[src/rtl/ram_arbiter_pkg.sv]
// ram_arbiter_pkg
// Shared types, default parameters and next-state helpers for the RAM
// arbiter that lets the IFU and LSU share one single-port synchronous RAM.
//   owner_e       : which requester owns the read data returning next cycle
//   ARB_*         : default address/data widths and IFU starvation bound
//   next_wait()   : saturating IFU starvation counter update
//   next_owner()  : response owner recorded for the current grant
package ram_arbiter_pkg;

    localparam int ARB_AW       = 32;
    localparam int ARB_DW       = 32;
    localparam int ARB_MAX_WAIT = 4;
    localparam int WAIT_W       = 4;

    typedef enum logic [1:0] {
        OWN_NONE = 2'd0,
        OWN_IF   = 2'd1,
        OWN_LS   = 2'd2
    } owner_e;

    // Counts cycles the IFU has been asking and losing; any grant or a
    // withdrawn request restarts the count.
    function automatic logic [WAIT_W-1:0] next_wait(
        input logic              if_req,
        input logic              if_gnt,
        input logic [WAIT_W-1:0] cnt,
        input logic [WAIT_W-1:0] max_cnt
    );
        logic [WAIT_W-1:0] nxt;
        if (if_req && !if_gnt) begin
            if (cnt == max_cnt) begin
                nxt = cnt;
            end else begin
                nxt = cnt + 4'd1;
            end
        end else begin
            nxt = 4'd0;
        end
        return nxt;
    endfunction

    // Only reads produce a response, so writes and idle cycles record NONE.
    function automatic owner_e next_owner(
        input logic if_win,
        input logic ls_win,
        input logic ls_we
    );
        owner_e nxt;
        if (if_win) begin
            nxt = OWN_IF;
        end else if (ls_win && !ls_we) begin
            nxt = OWN_LS;
        end else begin
            nxt = OWN_NONE;
        end
        return nxt;
    endfunction

endpackage

[src/rtl/ram_arbiter_if.sv]
// ram_arbiter_if
// Bundles the IFU request port, LSU request port and RAM-side port of the
// arbiter.
//   slave  : the arbiter's view (takes requests and ram_rdata, drives
//            grants, responses and the RAM command)
//   master : the surrounding system's view (requesters plus RAM)
interface ram_arbiter_if #(
    parameter int AW = 32,
    parameter int DW = 32
);
    // IFU: word reads only
    logic            if_req;
    logic [AW-1:0]   if_addr;
    logic            if_gnt;
    logic            if_rvalid;
    logic [DW-1:0]   if_rdata;

    // LSU: byte-lane reads and writes
    logic            ls_req;
    logic            ls_we;
    logic [AW-1:0]   ls_addr;
    logic [DW-1:0]   ls_wdata;
    logic [DW/8-1:0] ls_wstrb;
    logic            ls_gnt;
    logic            ls_rvalid;
    logic [DW-1:0]   ls_rdata;

    // RAM port (read data arrives one cycle after ram_ren)
    logic [AW-1:0]   ram_addr;
    logic [DW-1:0]   ram_wdata;
    logic [DW/8-1:0] ram_wen;
    logic            ram_ren;
    logic [DW-1:0]   ram_rdata;

    modport slave (
        input  if_req, if_addr,
        input  ls_req, ls_we, ls_addr, ls_wdata, ls_wstrb,
        input  ram_rdata,
        output if_gnt, if_rvalid, if_rdata,
        output ls_gnt, ls_rvalid, ls_rdata,
        output ram_addr, ram_wdata, ram_wen, ram_ren
    );

    modport master (
        output if_req, if_addr,
        output ls_req, ls_we, ls_addr, ls_wdata, ls_wstrb,
        output ram_rdata,
        input  if_gnt, if_rvalid, if_rdata,
        input  ls_gnt, ls_rvalid, ls_rdata,
        input  ram_addr, ram_wdata, ram_wen, ram_ren
    );
endinterface

[src/rtl/ram_arbiter.sv]
// ram_arbiter
// Shares one single-port synchronous RAM between the IFU (word reads) and
// the LSU (byte-lane reads/writes). One access per cycle, granted in the
// same cycle as the request. The LSU has fixed priority, except that once
// the IFU has been denied MAX_WAIT consecutive cycles it wins the next
// arbitration. Read data (1-cycle latency) is routed back to the requester
// recorded in the owner register.
// Ports:
//   clk  : rising-edge clock
//   rst  : synchronous active-high reset; also masks grants, RAM commands
//          and responses while high
//   bus  : ram_arbiter_if.slave (IFU, LSU and RAM-side signals)
module ram_arbiter
    import ram_arbiter_pkg::*;
#(
    parameter int AW       = ARB_AW,
    parameter int DW       = ARB_DW,
    parameter int MAX_WAIT = ARB_MAX_WAIT
) (
    input  logic            clk,
    input  logic            rst,
    ram_arbiter_if.slave    bus
);

    localparam logic [WAIT_W-1:0] MAX_WAIT_C = WAIT_W'(MAX_WAIT);

    owner_e            owner_r;
    logic [WAIT_W-1:0] wait_cnt_r;

    logic              starved_s;
    logic              if_win_s;
    logic              ls_win_s;

    logic [AW-1:0]     ram_addr_s;
    logic [DW-1:0]     ram_wdata_s;
    logic [DW/8-1:0]   ram_wen_s;
    logic              ram_ren_s;

    logic              if_rvalid_s;
    logic              ls_rvalid_s;
    logic [DW-1:0]     if_rdata_s;
    logic [DW-1:0]     ls_rdata_s;

    // Arbitration: LSU first unless the IFU has hit its starvation bound.
    always_comb begin
        starved_s = (wait_cnt_r == MAX_WAIT_C);
        if_win_s  = 1'b0;
        ls_win_s  = 1'b0;
        if (rst) begin
            if_win_s = 1'b0;
            ls_win_s = 1'b0;
        end else if (bus.ls_req && !(bus.if_req && starved_s)) begin
            ls_win_s = 1'b1;
        end else if (bus.if_req) begin
            if_win_s = 1'b1;
        end else begin
            if_win_s = 1'b0;
            ls_win_s = 1'b0;
        end
    end

    // RAM command for the winner; an idle cycle drives all zeros.
    always_comb begin
        ram_addr_s  = {AW{1'b0}};
        ram_wdata_s = {DW{1'b0}};
        ram_wen_s   = {(DW/8){1'b0}};
        ram_ren_s   = 1'b0;
        if (if_win_s) begin
            ram_addr_s = bus.if_addr;
            ram_ren_s  = 1'b1;
        end else if (ls_win_s) begin
            ram_addr_s = bus.ls_addr;
            if (bus.ls_we) begin
                // A zero strobe still uses the slot; it just writes nothing.
                ram_wdata_s = bus.ls_wdata;
                ram_wen_s   = bus.ls_wstrb;
            end else begin
                ram_ren_s = 1'b1;
            end
        end else begin
            ram_ren_s = 1'b0;
        end
    end

    // Response routing; gated by rst so a read granted just before reset
    // is dropped instead of being reported during reset.
    always_comb begin
        if_rvalid_s = 1'b0;
        ls_rvalid_s = 1'b0;
        if (rst) begin
            if_rvalid_s = 1'b0;
            ls_rvalid_s = 1'b0;
        end else begin
            case (owner_r)
                OWN_IF:   if_rvalid_s = 1'b1;
                OWN_LS:   ls_rvalid_s = 1'b1;
                OWN_NONE: begin
                    if_rvalid_s = 1'b0;
                    ls_rvalid_s = 1'b0;
                end
                default: begin
                    if_rvalid_s = 1'b0;
                    ls_rvalid_s = 1'b0;
                end
            endcase
        end
        if_rdata_s = if_rvalid_s ? bus.ram_rdata : {DW{1'b0}};
        ls_rdata_s = ls_rvalid_s ? bus.ram_rdata : {DW{1'b0}};
    end

    // Response owner and IFU starvation counter.
    always_ff @(posedge clk) begin
        if (rst) begin
            owner_r    <= OWN_NONE;
            wait_cnt_r <= 4'd0;
        end else begin
            owner_r    <= next_owner(if_win_s, ls_win_s, bus.ls_we);
            wait_cnt_r <= next_wait(bus.if_req, if_win_s, wait_cnt_r, MAX_WAIT_C);
        end
    end

    assign bus.if_gnt    = if_win_s;
    assign bus.ls_gnt    = ls_win_s;
    assign bus.if_rvalid = if_rvalid_s;
    assign bus.ls_rvalid = ls_rvalid_s;
    assign bus.if_rdata  = if_rdata_s;
    assign bus.ls_rdata  = ls_rdata_s;
    assign bus.ram_addr  = ram_addr_s;
    assign bus.ram_wdata = ram_wdata_s;
    assign bus.ram_wen   = ram_wen_s;
    assign bus.ram_ren   = ram_ren_s;

endmodule

[src/flat_wrapper.sv]
// flat-port wrapper written by rule: the top's interface ports become plain ports
module ram_arbiter_flat import ram_arbiter_pkg::*;
#(
    parameter int AW       = ARB_AW,
    parameter int DW       = ARB_DW,
    parameter int MAX_WAIT = ARB_MAX_WAIT
)
  (clk, rst, bus_if_req, bus_if_addr, bus_ls_req, bus_ls_we, bus_ls_addr, bus_ls_wdata, bus_ls_wstrb, bus_ram_rdata, bus_if_gnt, bus_if_rvalid, bus_if_rdata, bus_ls_gnt, bus_ls_rvalid, bus_ls_rdata, bus_ram_addr, bus_ram_wdata, bus_ram_wen, bus_ram_ren);
  ram_arbiter_if #(.AW(AW), .DW(DW)) bus_i ();
  input  logic clk;
  input  logic rst;
  input wire logic [$bits(bus_i.if_req)-1:0] bus_if_req;
  input wire logic [$bits(bus_i.if_addr)-1:0] bus_if_addr;
  input wire logic [$bits(bus_i.ls_req)-1:0] bus_ls_req;
  input wire logic [$bits(bus_i.ls_we)-1:0] bus_ls_we;
  input wire logic [$bits(bus_i.ls_addr)-1:0] bus_ls_addr;
  input wire logic [$bits(bus_i.ls_wdata)-1:0] bus_ls_wdata;
  input wire logic [$bits(bus_i.ls_wstrb)-1:0] bus_ls_wstrb;
  input wire logic [$bits(bus_i.ram_rdata)-1:0] bus_ram_rdata;
  output wire logic [$bits(bus_i.if_gnt)-1:0] bus_if_gnt;
  output wire logic [$bits(bus_i.if_rvalid)-1:0] bus_if_rvalid;
  output wire logic [$bits(bus_i.if_rdata)-1:0] bus_if_rdata;
  output wire logic [$bits(bus_i.ls_gnt)-1:0] bus_ls_gnt;
  output wire logic [$bits(bus_i.ls_rvalid)-1:0] bus_ls_rvalid;
  output wire logic [$bits(bus_i.ls_rdata)-1:0] bus_ls_rdata;
  output wire logic [$bits(bus_i.ram_addr)-1:0] bus_ram_addr;
  output wire logic [$bits(bus_i.ram_wdata)-1:0] bus_ram_wdata;
  output wire logic [$bits(bus_i.ram_wen)-1:0] bus_ram_wen;
  output wire logic [$bits(bus_i.ram_ren)-1:0] bus_ram_ren;
  assign bus_i.if_req = bus_if_req;
  assign bus_i.if_addr = bus_if_addr;
  assign bus_i.ls_req = bus_ls_req;
  assign bus_i.ls_we = bus_ls_we;
  assign bus_i.ls_addr = bus_ls_addr;
  assign bus_i.ls_wdata = bus_ls_wdata;
  assign bus_i.ls_wstrb = bus_ls_wstrb;
  assign bus_i.ram_rdata = bus_ram_rdata;
  assign bus_if_gnt = bus_i.if_gnt;
  assign bus_if_rvalid = bus_i.if_rvalid;
  assign bus_if_rdata = bus_i.if_rdata;
  assign bus_ls_gnt = bus_i.ls_gnt;
  assign bus_ls_rvalid = bus_i.ls_rvalid;
  assign bus_ls_rdata = bus_i.ls_rdata;
  assign bus_ram_addr = bus_i.ram_addr;
  assign bus_ram_wdata = bus_i.ram_wdata;
  assign bus_ram_wen = bus_i.ram_wen;
  assign bus_ram_ren = bus_i.ram_ren;
  ram_arbiter #(.AW(AW), .DW(DW), .MAX_WAIT(MAX_WAIT)) u_core (.clk(clk), .rst(rst), .bus(bus_i));
endmodule
[config.mk]
export PLATFORM = asap7
export DESIGN_NAME = ram_arbiter_flat
export DESIGN_NICKNAME = d
export VERILOG_FILES = /design/src/rtl/ram_arbiter_pkg.sv /design/src/rtl/ram_arbiter_if.sv /design/src/rtl/ram_arbiter.sv /design/src/flat_wrapper.sv
export SDC_FILE = /design/constraint.sdc
export NUM_CORES = 1
export LEC_CHECK = 0
export ABC_CLOCK_PERIOD_IN_PS = 385
export BUFFER_PORTS_ARGS = -buffer_cell BUFx2_ASAP7_75t_R
export CORE_MARGIN = 1.5
export CORE_UTILIZATION = 33
export CORNER = TC
export DETAILED_ROUTE_END_ITERATION = 16
export GPL_TIMING_DRIVEN = 1
export PLACE_DENSITY_LB_ADDON = 0.3
export RECOVER_POWER = 50
export SETUP_SLACK_MARGIN = 20.0
export SYNTH_ARGS = -nofsm -noshare
export SYNTH_HDL_FRONTEND = slang
export SYNTH_SLANG_ARGS = --single-unit
[constraint.sdc]
# times in ps, capacitances in fF
create_clock -name clk -period 385 [get_ports clk]
set_input_delay 77 -clock clk [delete_from_list [all_inputs] [get_ports clk]]
set_output_delay 77 -clock clk [all_outputs]
set_load 1 [all_outputs]
* Word-level counts from Yosys, hierarchy flattened
Index checks and enable logic that the tools add are counted.
Operators by class: $add $sub $neg 1, equal/unequal tests 3, mux-type cells 24, reduce and logical (&&, ||, !) cells 9, bitwise logic cells 1
Operators by type and width (number):
- $mux W32 | 7
- $mux W1 | 13
- $mux W4 | 3
- $add A4 B1 Y4 const B | 1
- $eq A4 B3 Y1 const B | 1
- $logic_and A1 B1 Y1 | 4
- $reduce_or A2 Y1 | 2
- $logic_not A1 Y1 | 3
- $eq A2 B1 Y1 const B | 1
- $eq A2 B2 Y1 const B | 1
- $mux W2 | 1
- $not A1 Y1 | 1
Storage, ports and cells: output and inout port bits 137, register bits 6, word-level logic and storage cells 41

* Depth between registers and ports, before layout
Gate-level depths: netlist (run 1).
depth after elaboration 10, gate-level depth with buffers 7, depth with buffers taken out 4

* Worst setup path before layout (run 1)
OpenSTA, ideal clock, no wires.
kind input to output, start point in bus_if_req, end point out bus_ram_wdata[0], arrival time 246.3 ps, required time 308.0 ps, stages 7, slack 61.7 ps, buffers on the path 3, cells stage by stage BUFx6f > NAND2x1 > OR4x1 > BUFx3 > AND4x2 > BUFx6f > AND2x2
Between the ends: word-level cells in the longest chain between the ends 7
RTL lines:
- start: declaration | RTL line flat_wrapper.sv:12 | input wire logic [$bits(bus_i.if_req)-1:0] bus_if_req;
- $logic_and A1 B1 Y1 | RTL line ram_arbiter.sv:52 | end else if (bus.ls_req && !(bus.if_req && starved_s)) begin
- $logic_not A1 Y1 | RTL line ram_arbiter.sv:52
- $logic_and A1 B1 Y1 | RTL line ram_arbiter.sv:52
- $mux W1 | RTL line ram_arbiter.sv:52
- $mux W1 | RTL line ram_arbiter.sv:49 | if (rst) begin
- $mux W32 | RTL line ram_arbiter.sv:71 | end else if (ls_win_s) begin
- $mux W32 * | RTL line ram_arbiter.sv:68 | if (if_win_s) begin
- end: declaration | RTL line flat_wrapper.sv:27 | output wire logic [$bits(bus_i.ram_wdata)-1:0] bus_ram_wdata;
Mark *: on every way between the ends. The rest lies on a longest branch, timed or not.

* Worst setup path after layout (run 1)
start point reg u_core.wait_cnt_r[0], end point out bus_ram_wdata[16]
Between the ends: word-level cells in the longest chain between the ends 8
RTL lines:
- start: declaration | RTL line ram_arbiter.sv:28 | logic [WAIT_W-1:0] wait_cnt_r;
- start signal: assignment | RTL line ram_arbiter.sv:118 | wait_cnt_r <= next_wait(bus.if_req, if_win_s, wait_cnt_r, MAX_WAIT_C);
- $eq A4 B3 Y1 * | RTL line ram_arbiter.sv:46 | starved_s = (wait_cnt_r == MAX_WAIT_C);
- $logic_and A1 B1 Y1 * | RTL line ram_arbiter.sv:52
- $logic_not A1 Y1 * | RTL line ram_arbiter.sv:52
- $logic_and A1 B1 Y1 * | RTL line ram_arbiter.sv:52
- $mux W1 | RTL line ram_arbiter.sv:52
- $mux W1 | RTL line ram_arbiter.sv:49
- $mux W32 | RTL line ram_arbiter.sv:71
- $mux W32 * | RTL line ram_arbiter.sv:68
Marks and branches as above.

==> flow_summary.toml, run 1 <==
[power]
ir_drop_mv = 0.791
p_leak_nw = 52.2
powerDensity_nw_per_um2 = 2420

[floorplan]
rows = 31
die_x_um = 11.6
dieArea_um2 = 135
die_h_um = 11.6
initial_core_util_pct = 34.2
coreArea_um2 = 71.9
ios = 274

[clocking]
clkLatencyLatePin_ps = 36
clockRootBuffer = "BUFx2"
h-tree-depth = 1
clock_path_buffers = 2
postCtsHoldBufs = 0
numCtsBuffers = 3
cts_tree = "done"
path_clk_slew_ps = 12
cts_sinks = 6

[logic_synthesis]
yosys_warnings = 1
synth_seq_area_share_pct = 7.12
synth_area_per_cell_um2 = 0.0938
synthTopCellsByArea = "AND2x2 (37%), AND3x1 (25%), OA21x2 (14%)"
ys_ff_latch = 6
synth_nets = 399
ys_types = 17
synthesis.area_um2 = 24.6
syn_inst = 262
synth_top_cell_by_area = "AND2x2"
synth_top_area_share_pct = 37.0

[cells_and_area]
antenna_cells = 0
final_area_um2 = 45.0
fill_cells = 470
nNetsFinal = 659
area_delta_synth_final_pct = 83.2
post-route-util_pct = 62.7
drive_above_1_share_pct = 82.5

[setup_path]
worst_setup_path_start_kind = "flip-flop"
critPathKind = "flip-flop to primary output"
cp.arrival_ps = 290
endpoint_kind = "primary output"
critPathMaxFanout = 36
crit_required_ps = 308

[timing]
finalClockSkew_ps = 1.49
finalWorstSetupSlack_ps = 18.3
clock.fmax_ghz = 2.73
setup_tns_ps = 0
rsz0062_at_grt = "true"
worst_pin_slew_ps = 115
whs_ps = 71.9
relSlewSlack_pct = 63.9
setup_viol = 0
slew_viol_final = 0
period_needed_ps = 367
fin_crit_sh_pct = 95.3
finalHoldViolCount = 0

[route]
wl_m2_um = 379
drc = 0
drt_iter0_drc = 125
via_per_inst = 5.97
vias = 3474
wl_um = 1280
drt_pass1_iterations = 3
dr_wl_m4_um = 199
wl_m3_um = 512
wire_per_inst_um = 2.20
ant_nets = 0

[placed_design]
dp_slack_ps = 36.6
numPortBuffers = 273
gp_congestion = 0.575
postPlaceCellArea_um2 = 44.5
hpwl_um = 1130

[run]
maxCapViolCount = 0

[global_routing]
grt_overflow = 0
grt_usage_pct = 10.9
grt_pass1_vias = 3400
grt_first_pass_wirelength_um = 1870
grt_max_degree = 37

[status]
outcome = "finished clean"

[hold_path]
min_path_type = "input pin to flip-flop"
worst max-delay path, stage by stage (launching register included):
cell	delay [ps]
DFFHQNx2	68
NAND2x1	19
OR4x1	22
AND4x2	81
AND2x2	38
BUFx2	19
stage by stage:
stage                     total power, mW  cells
after floorplan                    0.0566    262
after global placement             0.0946    576
after detailed placement           0.0953    576
after CTS                           0.109    580
after global routing                0.114    582
final                               0.109    582
cell type report:
type | count | area, um^2 | share of cell area [%]
Clock buffer | 3 | 0.219 | 0.486
Inverter | 8 | 0.350 | 0.777
Multi-Input combinational cell | 220 | 20.1 | 44.7
Sequential cell | 6 | 1.76 | 3.92
Tap cell | 62 | 1.81 | 4.01
Timing Repair Buffer | 283 | 20.8 | 46.1
where the power goes:
group	total, mW	internal [mW]	switching, mW
registers	0.0194	0.0191	0.000338
logic	0.0754	0.0466	0.0287
clock network	0.0142	0.00789	0.00633
total	0.109	0.0735	0.0354
state kept, by name, indices dropped and copies added (netlist names):
name,cells
u_core.owner_r,2
u_core.wait_cnt_r,4
Yosys cell counts:
master    count
AND2x2      104
AND3x1       71
OA21x2       34
BUFx2        22
INVx1         8
DFFHQNx1      6
BUFx6f        4
BUFx3         2
NAND2x1       2
OR3x1         2
AND4x1        1
AND4x2        1
AO31x2        1
OAI21x1       1
OR4x1         1
XNOR2x2       1
XOR2x2        1
per-layer routing:
metal,global-route usage [%],vias up,share of wire (%)
M1,-,1382,-
M2,19.2,1549,30
M3,20.0,365,40
M4,6.91,178,16
M5,7.82,0,15
M6,0,0,0
M7,0,-,0
layout by cell type (no fill, tap or decap):
master and count:
AND2x2 104, AND3x1 71, AND4x1 1, AND4x2 1
AO31x2 1, BUFx2 278, BUFx3 7, BUFx5 1
DFFHQNx1 5, DFFHQNx2 1, INVx1 8, NAND2x1 2
OA21x2 34, OAI21x1 1, OR3x1 2, OR4x1 1
XNOR2x2 1, XOR2x2 1
what timing repair did:
item | CTS | global route
resized for setup | 2 | 2
pin swaps | 1 | 0
setup endpoints to repair | 68 | 70
setup buffers | 1 | 2
logic make-up (layout without fill, tap and decap cells):
| kind of cell | count (synthesis) | in the layout | synth area share [%] |
|---|---|---|---|
| AO/OA/AOI/OAI | 36 | 36 | 15.5 |
| buffers and inverters | 36 | 294 | 11.0 |
| AND/OR/NAND/NOR | 182 | 182 | 65.0 |
| XOR/XNOR | 2 | 2 | 1.30 |
| flip-flops | 6 | 6 | 7.12 |
path summary, 6_finish.rpt:
kind,startpoint,endpoint,slack (ps),cells after the start
setup reg to reg,u_core.wait_cnt_r[0],u_core.wait_cnt_r[2],149,5
hold reg to reg,u_core.wait_cnt_r[2],u_core.wait_cnt_r[2],75,2
hold / removal,bus_ls_we,u_core.owner_r[1],72,3
setup / recovery,u_core.wait_cnt_r[0],bus_ram_wdata[16],18,5
Power figures use the tool's default switching activity.
==> inputs of run 2 (changes only) <==
--- a/config.mk
+++ b/config.mk
@@ -11,6 +11,7 @@
 export CORE_UTILIZATION = 33
 export CORNER = TC
 export DETAILED_ROUTE_END_ITERATION = 16
+export GPL_ROUTABILITY_DRIVEN = 0
 export GPL_TIMING_DRIVEN = 1
 export PLACE_DENSITY_LB_ADDON = 0.3
 export RECOVER_POWER = 50
==> constraint.sdc (replaced) <==
# times in ps, capacitances in fF
create_clock -name clk -period 385 [get_ports clk]
set_input_delay 96.25 -clock clk [delete_from_list [all_inputs] [get_ports clk]]
set_output_delay 96.25 -clock clk [all_outputs]
set_load 1 [all_outputs]
==> run 2 against run 1 <==
Utilization increased by 3.8 points. Clock-buffer cell count unchanged. Die area stayed put. Clock skew hardly changed. Global-route usage increased by 0.85 points. Clock power grew 3%. Sequential share of layout area decreased by 0.25 points. Critical path type is now input pin to primary output. Power increased by 5.8%. Final cell count grew 2.4%. Fmax fell by 1.5%. Setup slack lost 5.4 ps.
==> flow_summary.toml, run 2 (synthesis gave the netlist of run 1 again) <==
[status]
outcome = "finished clean"

[hold_path]
min_path_type = "flip-flop to flip-flop"
worstHoldStart = "u_core.wait_cnt_r[2]"
hold_end = "u_core.wait_cnt_r[2]"
holdPathStages = 2

[timing]
finalClockSkew_ps = 1.46
finalWorstSetupSlack_ps = 12.9
worst_pin_slew_ps = 101
fin_crit_sh_pct = 96.7
rsz0062_at_grt = "true"
setup_tns_ps = 0
finalHoldViolCount = 0
slew_viol_final = 0
relSlewSlack_pct = 68.3
period_needed_ps = 372
clock.fmax_ghz = 2.69
whs_ps = 79.8
setup_viol = 0

[setup_path]
endpoint_kind = "primary output"
worst_r2r_endpoint = "u_core.wait_cnt_r[2]"
slowest_delay_ps = 65
crit_required_ps = 289
r2r_cells = 5
rr_startpoint = "u_core.wait_cnt_r[0]"
slowest_stage = "OR4x2"
critPathMaxFanout = 8
worst_setup_path_start_kind = "input pin"
crit_chain = "BUFx12f > NAND2x2 > OR4x2 > BUFx6f > AND3x1 > OA21x2 > BUFx3"
cp.arrival_ps = 276
rrSetupSlack_ps = 147
critPathKind = "input pin to primary output"

[placed_design]
placedCellCount = 578
numPortBuffers = 273
dp_slack_ps = -5.27
hpwl_um = 1130
postPlaceCellArea_um2 = 45.0

[cells_and_area]
fill_cells = 450
area_delta_synth_final_pct = 94.2
post-route-util_pct = 66.4
final_cell_mix = "BUFx2 (251), AND2x2 (104), AND3x1 (71)"
nNetsFinal = 673
layout_commonest_cell = "BUFx2"
top_register = "u_core.wait_cnt_r"
top_regs = "u_core.wait_cnt_r x4, u_core.owner_r x2"
largest_reg_flops = 4
antenna_cells = 0
drive_above_1_share_pct = 82.8
final_cells = 596
final_area_um2 = 47.7

[route]
drt_iter0_drc = 76
wire_per_inst_um = 2.35
drt_pass1_iterations = 3
vias = 3728
ant_nets = 0
wl_m2_um = 388
via_per_inst = 6.26
dr_wl_m4_um = 234
drc = 0
wl_m3_um = 577
wl_um = 1400

[clocking]
clockRootBuffer = "BUFx2"
h-tree-depth = 1
cts_sinks = 6
numCtsBuffers = 3
path_clk_slew_ps = 13
clock_path_buffers = 2
postCtsHoldBufs = 0
cts_tree = "done"
clkLatencyLatePin_ps = 36

[global_routing]
grt_first_pass_wirelength_um = 2010
grt_pass1_vias = 3546
grt_usage_pct = 11.7
grt_overflow = 0
grt_max_degree = 37

[power]
powerDensity_nw_per_um2 = 2410
p_total_mw = 0.115
ir_drop_mv = 1.04
p_leak_nw = 57.9

[floorplan]
dieArea_um2 = 135
die_h_um = 11.6
initial_core_util_pct = 34.2
rows = 31
ios = 274
die_x_um = 11.6
coreArea_um2 = 71.9

[run]
maxCapViolCount = 0
==> run 2: worst max-delay path by stage <==
stage                               startpoint                 to  slack (ps)  cells past startpoint
after detailed placement            bus_if_req  bus_ram_wdata[10]          -5                      6
final                               bus_if_req   bus_ram_addr[30]          13                      7
after floorplan                     bus_if_req   bus_ram_wdata[0]          23                      7
after CTS                           bus_if_req   bus_ram_addr[30]          14                      7
after global placement              bus_if_req  bus_ram_wdata[15]          -2                      6
after global routing      u_core.wait_cnt_r[0]   bus_ram_addr[30]           7                      6
==> run 2: cell type report <==
class | instances | area (um^2) | area share, %
Sequential cell | 6 | 1.75 | 3.66
Tap cell | 62 | 1.81 | 3.79
Inverter | 8 | 0.350 | 0.733
Clock buffer | 3 | 0.219 | 0.458
Timing Repair Buffer | 293 | 22.9 | 48.1
Multi-Input combinational cell | 224 | 20.7 | 43.3
==> run 2: metal layers <==
| layer | GRT usage, % | share of wire [%] |
|---|---|---|
| M7 | 0 | 0 |
| M6 | 0 | 0 |
| M5 | 8.16 | 14 |
| M3 | 21.7 | 41 |
| M4 | 7.76 | 17 |
| M2 | 20.5 | 28 |
==> run 2: worst max-delay path: cells and delay by family <==
kind                   cells  cell delay (ps)
buffers and inverters      3               62
and+or+nand+nor            3               90
AOI/OAI and AO/OA          1               24
==> run 2: timing repair <==
item / CTS / global route
pin swaps: 50 / 2
setup buffers: 2 / 2
resized for setup: 48 / 4
endpoints found under the setup margin: 70 / 52
gates cloned: 9 / 2
==> run 2: report_power, final <==
part | total [mW] | switching (mW) | internal [mW]
Clock | 0.0146 | 0.00665 | 0.00790
Combinational | 0.0814 | 0.0306 | 0.0508
Sequential | 0.0193 | 0.000323 | 0.0190
